--- config.mk ---
export PLATFORM = ihp-sg13g2
export DESIGN_NAME = layer_compositor_flat
export DESIGN_NICKNAME = d
export VERILOG_FILES = /design/src/rtl/compositor_pkg.sv /design/src/rtl/layer_compositor_if.sv /design/src/rtl/layer_prio_table.sv /design/src/rtl/layer_compositor.sv /design/src/flat_wrapper.sv
export SDC_FILE = /design/constraint.sdc
export NUM_CORES = 1
export LEC_CHECK = 0
export ABC_AREA = 1
export BUFFER_PORTS_ARGS = -buffer_cell sg13g2_buf_2
export CORE_MARGIN = 17
export CORE_UTILIZATION = 55
export CTS_CLUSTER_SIZE = 6
export DETAILED_ROUTE_END_ITERATION = 6
export PLACE_DENSITY = 0.74
export RECOVER_POWER = 25
export SYNTH_ARGS = -nofsm -noshare
export SYNTH_HDL_FRONTEND = slang
export SYNTH_SLANG_ARGS = --single-unit
export TNS_END_PERCENT = 1
--- constraint.sdc ---
create_clock -name clk -period 5.3 [get_ports clk]
set_input_delay 0 -clock clk [delete_from_list [all_inputs] [get_ports clk]]
set_output_delay 0 -clock clk [all_outputs]
set_load 0.03 [all_outputs]
--- src/rtl/compositor_pkg.sv ---
// Shared types for the layer compositor: priority-table storage, colour type,
// and the identity table used at reset.
package compositor_pkg;
   localparam int NUM_LAYERS_DEF = 6;
   localparam int LAYER_IDX_W    = $clog2(NUM_LAYERS_DEF);
   localparam int MAX_LAYERS     = 16;
   localparam int TBL_IDX_W      = $clog2(MAX_LAYERS);

   typedef logic [7:0] rgb_t;

   // Sized for the largest legal layer count; a build uses the low NUM_LAYERS slots.
   typedef logic [MAX_LAYERS-1:0][TBL_IDX_W-1:0] prio_table_t;

   function automatic prio_table_t identity_table();
      prio_table_t t;
      for (int i = 0; i < MAX_LAYERS; i++) t[i] = TBL_IDX_W'(i);
      return t;
   endfunction
endpackage

--- src/rtl/layer_compositor_if.sv ---
// Pixel stream, frame control and configuration bus of the layer compositor.
interface layer_compositor_if #(
   parameter int NUM_LAYERS = 6,
   parameter int RGB_W      = 8,
   parameter int IW         = $clog2(NUM_LAYERS)
);
   logic                             pixelValid;
   logic                             frameStart;
   logic [NUM_LAYERS-1:0]            drawReq;
   logic [NUM_LAYERS-1:0][RGB_W-1:0] layerRGB;
   logic [RGB_W-1:0]                 backGroundRGB;
   logic [NUM_LAYERS-1:0]            layerEnable;
   logic                             cfgWr;
   logic [IW-1:0]                    cfgSlot;
   logic [IW-1:0]                    cfgLayer;
   logic [RGB_W-1:0]                 RGBOut;
   logic                             RGBValid;
   logic [NUM_LAYERS-2:0]            collision;
   logic                             collisionPulse;

   modport master (
      output pixelValid, frameStart, drawReq, layerRGB, backGroundRGB,
             layerEnable, cfgWr, cfgSlot, cfgLayer,
      input  RGBOut, RGBValid, collision, collisionPulse
   );
   modport slave (
      input  pixelValid, frameStart, drawReq, layerRGB, backGroundRGB,
             layerEnable, cfgWr, cfgSlot, cfgLayer,
      output RGBOut, RGBValid, collision, collisionPulse
   );
endinterface

--- src/rtl/layer_prio_table.sv ---
// Pending/active priority tables and layer enables; pending is copied to active
// only at frameStart so a frame never changes order midway.
module layer_prio_table
   import compositor_pkg::*;
#(
   parameter int NUM_LAYERS = 6,
   parameter int IW         = $clog2(NUM_LAYERS)
) (
   input  logic                  clk,
   input  logic                  resetN,
   input  logic                  frameStart,
   input  logic                  cfgWr,
   input  logic [IW-1:0]         cfgSlot,
   input  logic [IW-1:0]         cfgLayer,
   input  logic [NUM_LAYERS-1:0] layerEnable,
   output prio_table_t           actTable,
   output logic [NUM_LAYERS-1:0] actEnable
);
   prio_table_t pendTable;
   logic        cfgOk;

   assign cfgOk = cfgWr && (int'(cfgSlot) < NUM_LAYERS) && (int'(cfgLayer) < NUM_LAYERS);

   always_ff @(posedge clk or negedge resetN) begin
      if (!resetN) begin
         pendTable <= identity_table();
         actTable  <= identity_table();
         actEnable <= '1;
      end else begin
         if (cfgOk) pendTable[cfgSlot] <= TBL_IDX_W'(cfgLayer);
         // Non-blocking read: a same-cycle write waits for the next frameStart.
         if (frameStart) begin
            actTable  <= pendTable;
            actEnable <= layerEnable;
         end
      end
   end
endmodule

--- src/rtl/layer_compositor.sv ---
// Two-stage layer compositor: keyed/enabled requests, then priority select.
// Define COLLISION_EN to build the per-frame layer-0 overlap detector.
module layer_compositor
   import compositor_pkg::*;
#(
   parameter int               NUM_LAYERS      = 6,
   parameter int               RGB_W           = 8,
   parameter logic [RGB_W-1:0] TRANSPARENT_KEY = 8'hFF
) (
   input logic               clk,
   input logic               resetN,
   layer_compositor_if.slave bus
);
   localparam int STAGES = 2;

   prio_table_t                      actTable;
   logic [NUM_LAYERS-1:0]            actEnable;
   logic [NUM_LAYERS-1:0]            eff0, eff1;
   logic [NUM_LAYERS-1:0][RGB_W-1:0] rgb1;
   logic [RGB_W-1:0]                 bg1, selRGB;
   logic [STAGES:1]                  vld_pipe;

   layer_prio_table #(.NUM_LAYERS(NUM_LAYERS)) u_tbl (
      .clk        (clk),
      .resetN     (resetN),
      .frameStart (bus.frameStart),
      .cfgWr      (bus.cfgWr),
      .cfgSlot    (bus.cfgSlot),
      .cfgLayer   (bus.cfgLayer),
      .layerEnable(bus.layerEnable),
      .actTable   (actTable),
      .actEnable  (actEnable)
   );

   for (genvar i = 0; i < NUM_LAYERS; i++) begin : g_eff
      assign eff0[i] = bus.drawReq[i] & actEnable[i] & (bus.layerRGB[i] != TRANSPARENT_KEY);
   end

   always_ff @(posedge clk or negedge resetN) begin
      if (!resetN) begin
         vld_pipe <= '0;
         eff1     <= '0;
         rgb1     <= '0;
         bg1      <= '0;
      end else begin
         vld_pipe <= {vld_pipe[STAGES-1:1], bus.pixelValid};
         eff1     <= eff0;
         rgb1     <= bus.layerRGB;
         bg1      <= bus.backGroundRGB;
      end
   end

   // Scan from the lowest priority upward so the lowest matching slot wins last.
   always_comb begin
      selRGB = bg1;
      for (int s = NUM_LAYERS-1; s >= 0; s--)
         for (int l = 0; l < NUM_LAYERS; l++)
            if (actTable[s] == TBL_IDX_W'(l) && eff1[l]) selRGB = rgb1[l];
   end

   always_ff @(posedge clk or negedge resetN) begin
      if (!resetN)          bus.RGBOut <= '0;
      else if (vld_pipe[1]) bus.RGBOut <= selRGB;
   end

   assign bus.RGBValid = vld_pipe[STAGES];

`ifdef COLLISION_EN
   logic [NUM_LAYERS-1:1] pendHit, hit1;

   assign hit1 = eff1[NUM_LAYERS-1:1] & {(NUM_LAYERS-1){eff1[0] & vld_pipe[1]}};

   // A hit in the frameStart cycle seeds the new frame's pending set.
   always_ff @(posedge clk or negedge resetN) begin
      if (!resetN) begin
         pendHit            <= '0;
         bus.collision      <= '0;
         bus.collisionPulse <= 1'b0;
      end else if (bus.frameStart) begin
         bus.collision      <= pendHit;
         bus.collisionPulse <= |pendHit;
         pendHit            <= hit1;
      end else begin
         bus.collisionPulse <= 1'b0;
         pendHit            <= pendHit | hit1;
      end
   end
`else
   assign bus.collision      = '0;
   assign bus.collisionPulse = 1'b0;
`endif
endmodule
--- src/flat_wrapper.sv ---
// flat-port wrapper written by rule: the top's interface ports become plain ports
module layer_compositor_flat import compositor_pkg::*;
#(
   parameter int               NUM_LAYERS      = 6,
   parameter int               RGB_W           = 8,
   parameter logic [RGB_W-1:0] TRANSPARENT_KEY = 8'hFF
)
  (clk, resetN, bus_pixelValid, bus_frameStart, bus_drawReq, bus_layerRGB, bus_backGroundRGB, bus_layerEnable, bus_cfgWr, bus_cfgSlot, bus_cfgLayer, bus_RGBOut, bus_RGBValid, bus_collision, bus_collisionPulse);
  layer_compositor_if #(.NUM_LAYERS(NUM_LAYERS), .RGB_W(RGB_W)) bus_i ();
  input logic clk;
  input logic resetN;
  input wire logic [$bits(bus_i.pixelValid)-1:0] bus_pixelValid;
  input wire logic [$bits(bus_i.frameStart)-1:0] bus_frameStart;
  input wire logic [$bits(bus_i.drawReq)-1:0] bus_drawReq;
  input wire logic [$bits(bus_i.layerRGB)-1:0] bus_layerRGB;
  input wire logic [$bits(bus_i.backGroundRGB)-1:0] bus_backGroundRGB;
  input wire logic [$bits(bus_i.layerEnable)-1:0] bus_layerEnable;
  input wire logic [$bits(bus_i.cfgWr)-1:0] bus_cfgWr;
  input wire logic [$bits(bus_i.cfgSlot)-1:0] bus_cfgSlot;
  input wire logic [$bits(bus_i.cfgLayer)-1:0] bus_cfgLayer;
  output wire logic [$bits(bus_i.RGBOut)-1:0] bus_RGBOut;
  output wire logic [$bits(bus_i.RGBValid)-1:0] bus_RGBValid;
  output wire logic [$bits(bus_i.collision)-1:0] bus_collision;
  output wire logic [$bits(bus_i.collisionPulse)-1:0] bus_collisionPulse;
  assign bus_i.pixelValid = bus_pixelValid;
  assign bus_i.frameStart = bus_frameStart;
  assign bus_i.drawReq = bus_drawReq;
  assign bus_i.layerRGB = bus_layerRGB;
  assign bus_i.backGroundRGB = bus_backGroundRGB;
  assign bus_i.layerEnable = bus_layerEnable;
  assign bus_i.cfgWr = bus_cfgWr;
  assign bus_i.cfgSlot = bus_cfgSlot;
  assign bus_i.cfgLayer = bus_cfgLayer;
  assign bus_RGBOut = bus_i.RGBOut;
  assign bus_RGBValid = bus_i.RGBValid;
  assign bus_collision = bus_i.collision;
  assign bus_collisionPulse = bus_i.collisionPulse;
  layer_compositor #(.NUM_LAYERS(NUM_LAYERS), .RGB_W(RGB_W), .TRANSPARENT_KEY(TRANSPARENT_KEY)) u_core (.clk(clk), .resetN(resetN), .bus(bus_i));
endmodule
**After elaboration in Yosys (flattened, before gate mapping)**

Cells that the tools add are included.

- Magnitude comparators: 4
- Equality and inequality tests: 36
- Mux-type cells: 39
- Bitwise logic cells: 12
- Reduce and logical (&&, ||, !) cells: 45

Operator list:

| cell | count |
|---|---|
| 8-bit two-way mux | 36 |
| 64-bit bitwise mux | 1 |
| 4-bit by 2-bit equality test with 1-bit output (second input constant) | 12 |
| 4-bit by 3-bit equality test with 1-bit output (second input constant) | 12 |
| 8-bit inequality test (second input constant) | 6 |
| 1-bit logical AND | 39 |
| 4-bit by 1-bit equality test with 1-bit output (second input constant) | 6 |
| 4-bit logical NOT | 6 |
| 1-bit bitwise AND | 12 |
| 4-bit demux with 3-bit select | 1 |
| 3-bit less-than comparator (second input constant) | 2 |
| 3-bit by 5-bit less-than comparator with 1-bit output (second input constant) | 1 |
| 4-bit two-way mux | 1 |
| 3-bit by 1-bit >= comparator with 1-bit output (second input constant) | 1 |

- Register bits after elaboration: 166
- Output and inout port bits: 15

**Longest topological paths before layout**

Gate-level depths: netlist of run 1.

- Word-level depth: 38
- Depth in mapped cells: 45
- Mapped depth without buffers: 43

**Modules after synthesis**

Synthesis of run 1 repeated with hierarchy kept, for this count alone.

- Cells, all modules: 1095
- Area, all modules: 14030.7 um^2

By module, submodules not included:

| module | instances | cells each | area an instance (um^2) | sequential area each (um^2) |
|---|---|---|---|---|
| layer_compositor | 1 | 876 | 10461.8 | 3527.2 |
| layer_prio_table | 1 | 219 | 3568.9 | 2057.5 |

**Worst setup path before layout of run 1**

No wires, ideal clock.

- Kind: reg-to-reg
- Start: register u_core.u_tbl.actTable[22] (netlist bit)
- End: register, netlist name u_core.bus.RGBOut[0]
- Library setup time: 0.118 ns
- Arrival time: 2.438 ns
- Path slack: 2.744 ns
- Cell stages (with the launch flop): 45
- Buffers on the path: 2
- Period minus slack after synthesis: 2.556 ns
- Path through: dfrbpq_1 > buf_16 > nand2_2 > inv_2 > nand2_2 > buf_8 > nand2_2 > o21ai_1 > a21oi_2 > a21oi_1 > o21ai_1 > a21oi_1 > nand2b_1 > nand3_1 > nand3_1 > nand3_1 > nand3_1 > nand3_1 > [... 9 more ...] > nand2_2 > nand2_2 > nand2_2 > nand2_1 > nand2_2 > nand3_1 > nand2_2 > nand2_2 > a21oi_1 > o21ai_1 > nand2_2 > nand2_2 > nand2_1 > nand2_2 > nand2_2 > nand2_2 > nand2_2 > nand2_2

- Longest elaborated chain between the ends: 38
- Elaborated cells on any way between the ends: 48
- Those cells by class: eq/ne: 5; mux: 36; reduce/logical: 7

RTL lines:

| what | RTL line | RTL |
|---|---|---|
| from (decl) | layer_prio_table.sv:16 | `output prio_table_t actTable,` |
| from (signal assigned) | layer_prio_table.sv:27 | `actTable <= identity_table();` |
| from (signal assigned) | layer_prio_table.sv:33 | `actTable <= pendTable;` |
| 4-bit logical NOT | layer_compositor.sv:58 | `if (actTable[s] == TBL_IDX_W'(l) && eff1[l]) selRGB = rgb1[l];` |
| 1-bit logical AND | layer_compositor.sv:58 |  |
| 8-bit two-way mux (5 in series) | layer_compositor.sv:58 |  |
| 8-bit two-way mux (*) (31 in series) | layer_compositor.sv:58 |  |

Mark *: on every way between the ends. The rest lies on a longest branch, timed or not.
A chain may end at the register's enable or synchronous reset.

**Worst setup path after layout of run 1**

- Start: register u_core.u_tbl.actTable[20] (netlist bit)
- End: register, netlist name u_core.bus.RGBOut[4]

- Longest elaborated chain between the ends: 38
- Elaborated cells on any way between the ends: 48
- Those cells by class: eq/ne: 5; mux: 36; reduce/logical: 7

RTL lines:

| what | RTL line |
|---|---|
| 4-bit logical NOT | layer_compositor.sv:58 |
| 1-bit logical AND | layer_compositor.sv:58 |
| 8-bit two-way mux (5 in series) | layer_compositor.sv:58 |
| 8-bit two-way mux (*) (31 in series) | layer_compositor.sv:58 |

Marked as above.

==> metrics, run 1 <==
Worst-Skew Late Latency roughly 0.38 ns; CP Class register to register; Final setup violation count 0; synth-to-layout area growth 22.1%; clock-pin slew on the worst setup and hold paths 0.03 ns; Worst R2R Start u_core.u_tbl.actTable[20]$_DFFE_PN1P_; share of the synthesized area in the top cell type roughly two fifths; via count 8,315; Tmin final roughly 3.4 ns; Ant. Diodes 0; CTS sink count between 100 and 150; DRT iter0 DRCs 650; share of cells above drive strength 1 ~17%; Seq/Total Area, Yosys approximately two fifths; cell count after synthesis between 1,000 and 1,500; CP most frequent cell nand3_1; part of the power in registers about 43%; wire per inst 28.3 um; internal power 2.40 mW; Yosys cell types 29; slew of the pin with the lowest slew margin 0.462 ns; pwr/cell area about 180 nW/um2; first-pass GRT wire length between 50 and 60 mm; grt ovf 0; Nets ~1,400; CTS-repair resized insts 0; flops & latches, synth around 110; routability cong. between 0.5 and 0.6; initial antenna violation count 0; CP max FO 8; Tot GR Track Use between 10% and 20%; most frequent cells in the layout 257 x nand2_1, 153 x nand3_1, 114 x a21oi_1, 114 x dfrbpq_1, 112 x buf_1; number of CTS-inserted buffers between 40 and 50; Non-Filler Instances 1,298; Leak 609 nW; Core Region about 25,000 um2; Tap Count 0; hold-fix buffer count after cts between 80 and 90; failing checks fanout limit; DRC viols 0; wire length on Metal4 about 4.0 mm; htree depth 5; number of global-route vias before repair around 8,100; biggest area consumer among synthesized cells dfrbpq_1; top cells by area, synth dfrbpq_1 40%, nand2_1 13%, nand3_1 9.8%, a21oi_1 7.3%, nand2_2 5.9%; die area roughly 38,000 um2; final period utilization around 64%; Root Buffer buf_8; vias per cell ~6.4; critical path's slowest cell nand3_1; Final ANT Viol Nets 0; pre-CTS setup slack 2.04 ns; Final WS setup approximately 1.9 ns; skew final 0.0229 ns; Startpoint Class register; Slew Limit Fails 0; chip width about 190 um; RSZ-0062 raised after global routing no; max-fanout violation count 1; max incr delay on CP 0.32 ns; Metal3 routed WL approximately 15 mm; Metal2 wire length ~18 mm; Hold WC Path Type input port to register; P_sw around 0.73 mW; Post-Syn Area per Cell roughly 13 um2; combinational power share 17.0%; Ys Warns 1; fmax ~290 MHz; worst path required time 5.56 ns; Sum Neg Setup Slack 0 ns; final hold viol count 0; num ports 94; Initial Utilization about 57%; die height 194 um; placed insts 1,150; Core Rows 41; TritonCTS clock tree built; most common cell after layout, fill and taps aside nand2_1; largest net degree at the start of global routing 17; Max Cap Viol 0; Critical Path Sink Type register; min-delay src bus_layerRGB[32]; CP arrival roughly 3.7 ns; DP HPWL ~26 mm; CP startpoint u_core.u_tbl.actTable[20]$_DFFE_PN1P_; maximum VDD drop roughly 7.6 mV; Net Sw Frac between 20% and 30%; clock buffer depth 3; clock network fraction of design power between 40% and 50%; status finished, violations left; mapped cell area around 14,000 um2; Slew HR ~82%; postcts setup bufs 0; # port buffers 87; total wire length between 30 and 40 mm; 1st-pass router iterations 5
-- metrics by stage --
step	instance area [um2]	utilization, %	total power, mW	hold WS [ns]
after CTS	17300	70.0	3.11	0.0724
after detailed placement	14300	58.0	1.82	0.0910
after floorplan	14100	-	1.70	0.0322
final	17200	69.7	3.13	0.0862
after global placement	14300	58.0	1.81	0.0909
after global routing	17200	69.7	3.26	0.00766
-- flip-flops by register name (all words and copies together) (netlist names) --
| signal | cells |
|---|---|
| u_core.u_tbl.actTable | 18 |
| u_core.bg1 | 8 |
| u_core.vld_pipe | 2 |
| u_core.bus.RGBOut | 8 |
| u_core.u_tbl.actEnable | 6 |
| u_core.eff1 | 6 |
| u_core.rgb1 | 48 |
| u_core.u_tbl.pendTable | 18 |
-- layer usage --
layer   share of wire, %  track usage [%]
Metal2                48             33.4
Metal5              0.44                0
Metal4                11             1.62
Metal3                41             19.5
-- Yosys cell counts --
cell,number
nand2_1,257
nand3_1,153
a21oi_1,114
dfrbpq_1,114
nand2_2,76
inv_1,74
o21ai_1,69
nor2_1,39
buf_8,31
buf_1,28
inv_2,25
nand4_1,18
nor3_1,12
nor3_2,10
inv_4,8
a21oi_2,5
buf_4,5
nand2b_1,4
a22oi_1,3
dlygate4sd1_1,2
mux2_1,2
nor2b_1,2
buf_16,1
buf_2,1
mux2_2,1
nand3b_1,1
nor2_2,1
nor2b_2,1
tielo,1
-- final timing paths --
kind	cells after the start	end	slack (ns)
setup / recovery	43	u_core.bus.RGBOut[4]$_DFFE_PN0P_	1.89
hold / removal	2	u_core.rgb1[32]$_DFF_PN0_	0.09
setup reg to reg	43	u_core.bus.RGBOut[4]$_DFFE_PN0P_	1.89
hold reg to reg	0	u_core.vld_pipe[2]$_DFF_PN0_	0.23
max in group asynchronous	6	u_core.u_tbl.pendTable[4]$_DFFE_PN1P_	4.06
min in group asynchronous	2	u_core.u_tbl.actEnable[0]$_DFFE_PN1P_	0.21
-- worst max-delay path: cells and delay by family, from the launching register on --
kind                   cells  cell delay [ns]
buffers and inverters      1             0.22
flip-flops                 1             0.23
AND/OR/NAND/NOR           42             2.84
-- logic make-up (layout without fill, tap and decap cells) --
kind of cell           Yosys count  count (layout)  synth area share [%]
buffers and inverters          175             410                  12.5
other                            1               6                0.0515
AO/OA/AOI/OAI                  191             191                  12.5
AND/OR/NAND/NOR                574             574                  34.9
multiplexers                     3               3                 0.399
flip-flops                     114             114                  39.6
-- cell type report --
type	instances	area, um2
clock buffer	49	1500
clock inverter	14	76.2
fill	1189	7480
inverter	107	671
multi-input combinational	768	6740
sequential	114	5580
tie	6	43.5
timing repair buffer	240	2590
-- power by group through the flow --
stage	clock network (mW)	logic (mW)	registers, mW
after floorplan	0	0.363	1.34
after global placement	0	0.466	1.34
after detailed placement	0	0.474	1.34
after CTS	1.25	0.520	1.34
after global routing	1.32	0.589	1.35
final	1.26	0.532	1.34
(Power assumes the default switching activity.)
==> run 2: changes to the inputs <==
clock period = 3.54 ns   (was 5.3 ns; I/O delays follow)
==> run 2 against run 1 <==
The flow still finishes with violations (fanout limit). Utilization up 0.21 points. Total power is 50% higher. Global-route usage is 0.36 points lower. Sequential share of layout area is 0.099 points lower. Wire length is 2.6% lower. Register-to-register slack lost 1.6 ns. Sequential power up 49%. Largest cell class unchanged. Highest routed layer unchanged.
==> metrics, run 2 (same netlist as run 1, synthesis figures left out) <==
CP most frequent cell nand3_1; clock buffer depth 3; Final WS setup about 0.34 ns; CTS sink count roughly 110; Slew Limit Fails 0; grt ovf 0; Non-Filler Instances 1,305; num ports 94; cell count of the worst reg-to-reg path 44; Final setup violation count 0; number of global-route vias before repair 8,151; number of CTS-inserted buffers 49; clock-pin slew on the worst setup and hold paths approximately 0.030 ns; pre-CTS setup slack 0.431 ns; Critical Path Sink Type register; critical path's slowest cell dfrbpq_1; largest net degree at the start of global routing 17; most frequent cells in the layout 257 x nand2_1, 153 x nand3_1, 118 x buf_1; min-delay src bus_cfgWr; most flop-heavy register u_core.rgb1; status finished, violations left; RSZ-0062 raised after global routing no; Worst R2R Start u_core.u_tbl.actTable[22]$_DFFE_PN1P_; # port buffers 87; share of cells above drive strength 1 roughly 17%; fin util 69.9%; 1st-pass router iterations 5; via count a little over 8,000; Core Rows 41; CP Class register to register; Initial Utilization around 57%; DP HPWL approximately 26 mm; Final ANT Viol Nets 0; worst hold stages 5; reg-to-reg slack, setup around 0.34 ns; Hold WC Path Type input port to register; vias per cell ~6.4; slew of the pin with the lowest slew margin about 0.46 ns; routability cong. 0.560; max-fanout violation count 1; wire per inst about 27 um; CP startpoint u_core.u_tbl.actTable[22]$_DFFE_PN1P_; Leak 603 nW; Worst-Skew Late Latency around 0.38 ns; total wire length around 36 mm; hold endpoint u_core.u_tbl.pendTable[0]$_DFFE_PN0P_; placed insts around 1,200; Regs by FF count u_core.rgb1 x48, u_core.u_tbl.actTable x18, u_core.u_tbl.pendTable x18; first-pass GRT wire length around 55 mm; Tot GR Track Use 12.8%; htree depth 5; max reg flops between 40 and 50; Tap Count 0; Sum Neg Setup Slack 0 ns; worst path required time approximately 3.8 ns; final hold viol count 0; chip width a little under 200 um; most common cell after layout, fill and taps aside nand2_1; skew final 0.0230 ns; Hold Slack 0.0215 ns; Core Region ~25,000 um2; max incr delay on CP 0.27 ns; initial antenna violation count 0; maximum VDD drop just under 8 mV; CP max FO 8; TritonCTS clock tree built; Slew HR between 80 and 90%; reg2reg end u_core.bus.RGBOut[2]$_DFFE_PN0P_; synth-to-layout area growth 22.5%; fmax 313 MHz; Tmin final between 3 and 4 ns; final period utilization roughly 90%; die area 37,700 um2; CP arrival 3.46 ns; die height 194 um; failing checks fanout limit; Root Buffer buf_8; Startpoint Class register; Max Cap Viol 0; DRT iter0 DRCs approximately 630; pwr/cell area ~270 nW/um2; DRC viols 0; Nets around 1,400; Ant. Diodes 0
run 2: cell types whose count changed in the layout (fill, tap and decap cells not counted):
cell / previous run / this run
buf_1: 112 / 118
buf_2: 43 / 44
run 2: cell type report:
type	count	area, um2
clock buffers	49	1500
clock inverters	14	76.2
fillers	1196	7430
inverters	107	671
multi-input cells	768	6740
flip-flops and latches	114	5580
tie cells	6	43.5
repair buffers	247	2640
run 2: report_power, final:
part / total, mW / switching [mW] / internal, mW
clock: 1.89 / 0.540 / 1.35
sequential: 2.00 / 0.0883 / 1.91
combinational: 0.792 / 0.460 / 0.332
total: 4.68 / 1.09 / 3.59
run 2: routing by layer:
| metal | share of wire, % | up-vias | wire length [um] | GRT usage (%) |
|---|---|---|---|---|
| Metal1 | - | 4039 | - | - |
| Metal2 | 47 | 3778 | 16700 | 31.0 |
| Metal3 | 41 | 455 | 14800 | 19.2 |
| Metal4 | 11 | 21 | 4100 | 2.64 |
| Metal5 | 0.36 | - | 130 | 0.0661 |
run 2: stage by stage:
| step | instance area [um2] | total power, mW |
|---|---|---|
| 6_report | 17300 | 4.68 |
| 5_1_grt | 17300 | 4.87 |
| 4_1_cts | 17300 | 4.66 |
| 3_5_place_dp | 14400 | 2.72 |
| 3_3_place_gp | 14400 | 2.70 |
| 2_1_floorplan | 14100 | 2.55 |
run 2: critical path: cells and delay by family (launching register included):
kind	cells	cell delay, ns
simple gates	42	2.58
flops	1	0.27
buf+inv	2	0.22
run 2: repair_timing:
| action | in CTS | in global routing |
|---|---|---|
| hold buffers | 85 | 0 |
| gates resized for setup | 0 | 0 |
| endpoints found under the hold margin | 95 | 0 |
| setup buffers | 0 | 0 |
run 2: worst max path at each step:
stage                                       endpoint  slack [ns]  cells past startpoint
finish              u_core.bus.RGBOut[2]$_DFFE_PN0P_        0.34                     44
global route        u_core.bus.RGBOut[2]$_DFFE_PN0P_        0.03                     44
CTS                 u_core.bus.RGBOut[2]$_DFFE_PN0P_        0.37                     44
detailed placement  u_core.bus.RGBOut[2]$_DFFE_PN0P_        0.43                     44
global placement    u_core.bus.RGBOut[2]$_DFFE_PN0P_        0.50                     44
floorplan           u_core.bus.RGBOut[0]$_DFFE_PN0P_        0.98                     44
==> run 3: changes to the inputs <==
CTS_BUF_LIST = sg13g2_buf_4 sg13g2_buf_8   (was default)
==> run 3 against run 2 <==
The run still ends with fanout limit unresolved. Sequential cell count is the same. Combinational power down 0.8%. Design area decreased by 2.2%. Critical endpoint unchanged. Largest power group unchanged.
==> metrics, run 3 (same netlist as run 1, synthesis figures left out) <==
reg-to-reg slack, setup 0.36 ns; via count 8,209; largest net degree at the start of global routing 17; Fill cells between 1,000 and 1,500; slew of the pin with the lowest slew margin ~0.48 ns; max-fanout violation count 1; Startpoint Class register; cell family with most CP delay simple AND/OR/NAND/NOR gates; initial antenna violation count 0; hold-fix buffer count after cts 83; 1st-pass router iterations 5; final hold viol count 0; Root Buffer buf_8; number of global-route vias before repair about 8,100; reg2reg end u_core.bus.RGBOut[2]$_DFFE_PN0P_; Sum Neg Setup Slack 0 ns; Worst R2R Start u_core.u_tbl.actTable[22]$_DFFE_PN1P_; clock buffer depth 3; Worst-Skew Late Latency 0.30 ns; CP Class register to register; Slew HR 80.9%; hold endpoint u_core.u_tbl.pendTable[0]$_DFFE_PN0P_; chip width between 150 and 200 um; failing checks fanout limit; Nets between 1,000 and 1,500; clock-pin slew on the worst setup and hold paths 0.02 ns; status finished, violations left; Tmin final approximately 3.2 ns; grt ovf 0; skew final 0.00812 ns; maximum VDD drop ~5.4 mV; share of cells above drive strength 1 17.0%; max reg flops 48; placed insts ~1,200; Leak between 600 and 700 nW; num ports 94; CP max FO 8; Core Rows 41; min-delay src bus_cfgWr; Regs by FF count u_core.rgb1 x48, u_core.u_tbl.actTable x18, u_core.u_tbl.pendTable x18; Tap Count 0; Final ANT Viol Nets 0; first-pass GRT wire length between 50 and 60 mm; WP buf/inv 1; Finished Cell Area ~17,000 um2; pre-CTS setup slack around 0.43 ns; synth-to-layout area growth 19.8%; DRC viols 0; Initial Utilization ~57%; # port buffers just under 90; CTS sink count between 100 and 150; Seq. cell area 5580 um2; die height between 150 and 200 um; Critical Path Sink Type register; total wire length 35.4 mm; Final setup violation count 0; routability cong. 0.560; final period utilization 89.9%; die area 37,700 um2; most frequent cells in the layout 257 x nand2_1, 153 x nand3_1, 117 x buf_1; Core Region 24,700 um2; Max Cap Viol 0; wire per inst 27.1 um; DP HPWL 25.6 mm; CTS-repair resized insts 0; DRT iter0 DRCs 579; RSZ-0062 raised after global routing no; Ant. Diodes 0; worst path required time 3.72 ns; most flop-heavy register u_core.rgb1; max incr delay on CP about 0.27 ns; Slew Limit Fails 0; CP arrival roughly 3.4 ns; Tot GR Track Use 12.7%; Hold WC Path Type input port to register; Final WS setup between 0.3 and 0.4 ns; fmax roughly 310 MHz; placed cell area ~14,000 um2; htree depth 5; cell count of the worst reg-to-reg path 41; most common cell after layout, fill and taps aside nand2_1; postcts setup bufs 0; number of CTS-inserted buffers 49; worst hold stages 5; Non-Filler Instances between 1,000 and 1,500; area of the multi-input gates between 6000 and 7000 um2; critical path's slowest cell dfrbpq_1; CP most frequent cell nand3_1; pwr/cell area about 250 nW/um2; TritonCTS clock tree built; vias per cell approximately 6.3
run 3: cell types whose count changed in the layout (fill, tap and decap cells not counted), sizes merged:
cell and delta:
dlygate4sd3 -2
run 3: how the worst max path moves through the flow:
stage / start / endpoint / slack (ns) / cells after the start
global placement: u_core.u_tbl.actTable[20]$_DFFE_PN1P_ / u_core.bus.RGBOut[2]$_DFFE_PN0P_ / 0.50 / 44
finish: u_core.u_tbl.actTable[22]$_DFFE_PN1P_ / u_core.bus.RGBOut[2]$_DFFE_PN0P_ / 0.36 / 41
global route: u_core.u_tbl.actTable[20]$_DFFE_PN1P_ / u_core.bus.RGBOut[2]$_DFFE_PN0P_ / 0.008 / 44
detailed placement: u_core.u_tbl.actTable[20]$_DFFE_PN1P_ / u_core.bus.RGBOut[2]$_DFFE_PN0P_ / 0.43 / 44
CTS: u_core.u_tbl.actTable[20]$_DFFE_PN1P_ / u_core.bus.RGBOut[2]$_DFFE_PN0P_ / 0.41 / 44
floorplan: u_core.u_tbl.actTable[22]$_DFFE_PN1P_ / u_core.bus.RGBOut[0]$_DFFE_PN0P_ / 0.98 / 44
run 3: through the flow:
stage | utilization, % | hold slack, ns | power [mW]
6_report | 68.4 | 0.0918 | 4.29
5_1_grt | 68.4 | 0.0967 | 4.46
4_1_cts | 68.7 | 0.0712 | 4.27
3_5_place_dp | 58.2 | 0.0912 | 2.72
3_3_place_gp | 58.2 | 0.0912 | 2.70
2_1_floorplan | - | 0.0322 | 2.55
run 3: per-layer routing:
metal	GRT usage (%)	vias up	wire length, um
Metal1	-	4036	-
Metal2	31.3	3730	16900
Metal3	18.9	420	14600
Metal4	1.97	23	3700
Metal5	0.160	-	205
run 3: area by class of cell:
cell class / instances / area share [%]
timing repair buffer: 245 / 15.5
multi-input combinational: 768 / 39.9
clock buffer: 49 / 6.84
clock inverter: 14 / 0.451
tie: 6 / 0.258
sequential: 114 / 33.1
inverter: 107 / 3.98
run 3: power by group:
part	internal (mW)	switching [mW]
Sequential	1.91	0.0892
Clock	1.02	0.481
Combinational	0.329	0.457
run 3: tightest hold or removal path: stages:
cell and delay, ns:
buf_2 0.06, inv_1 0.03, a21oi_1 0.07, nand4_1 0.13, o21ai_1 0.07
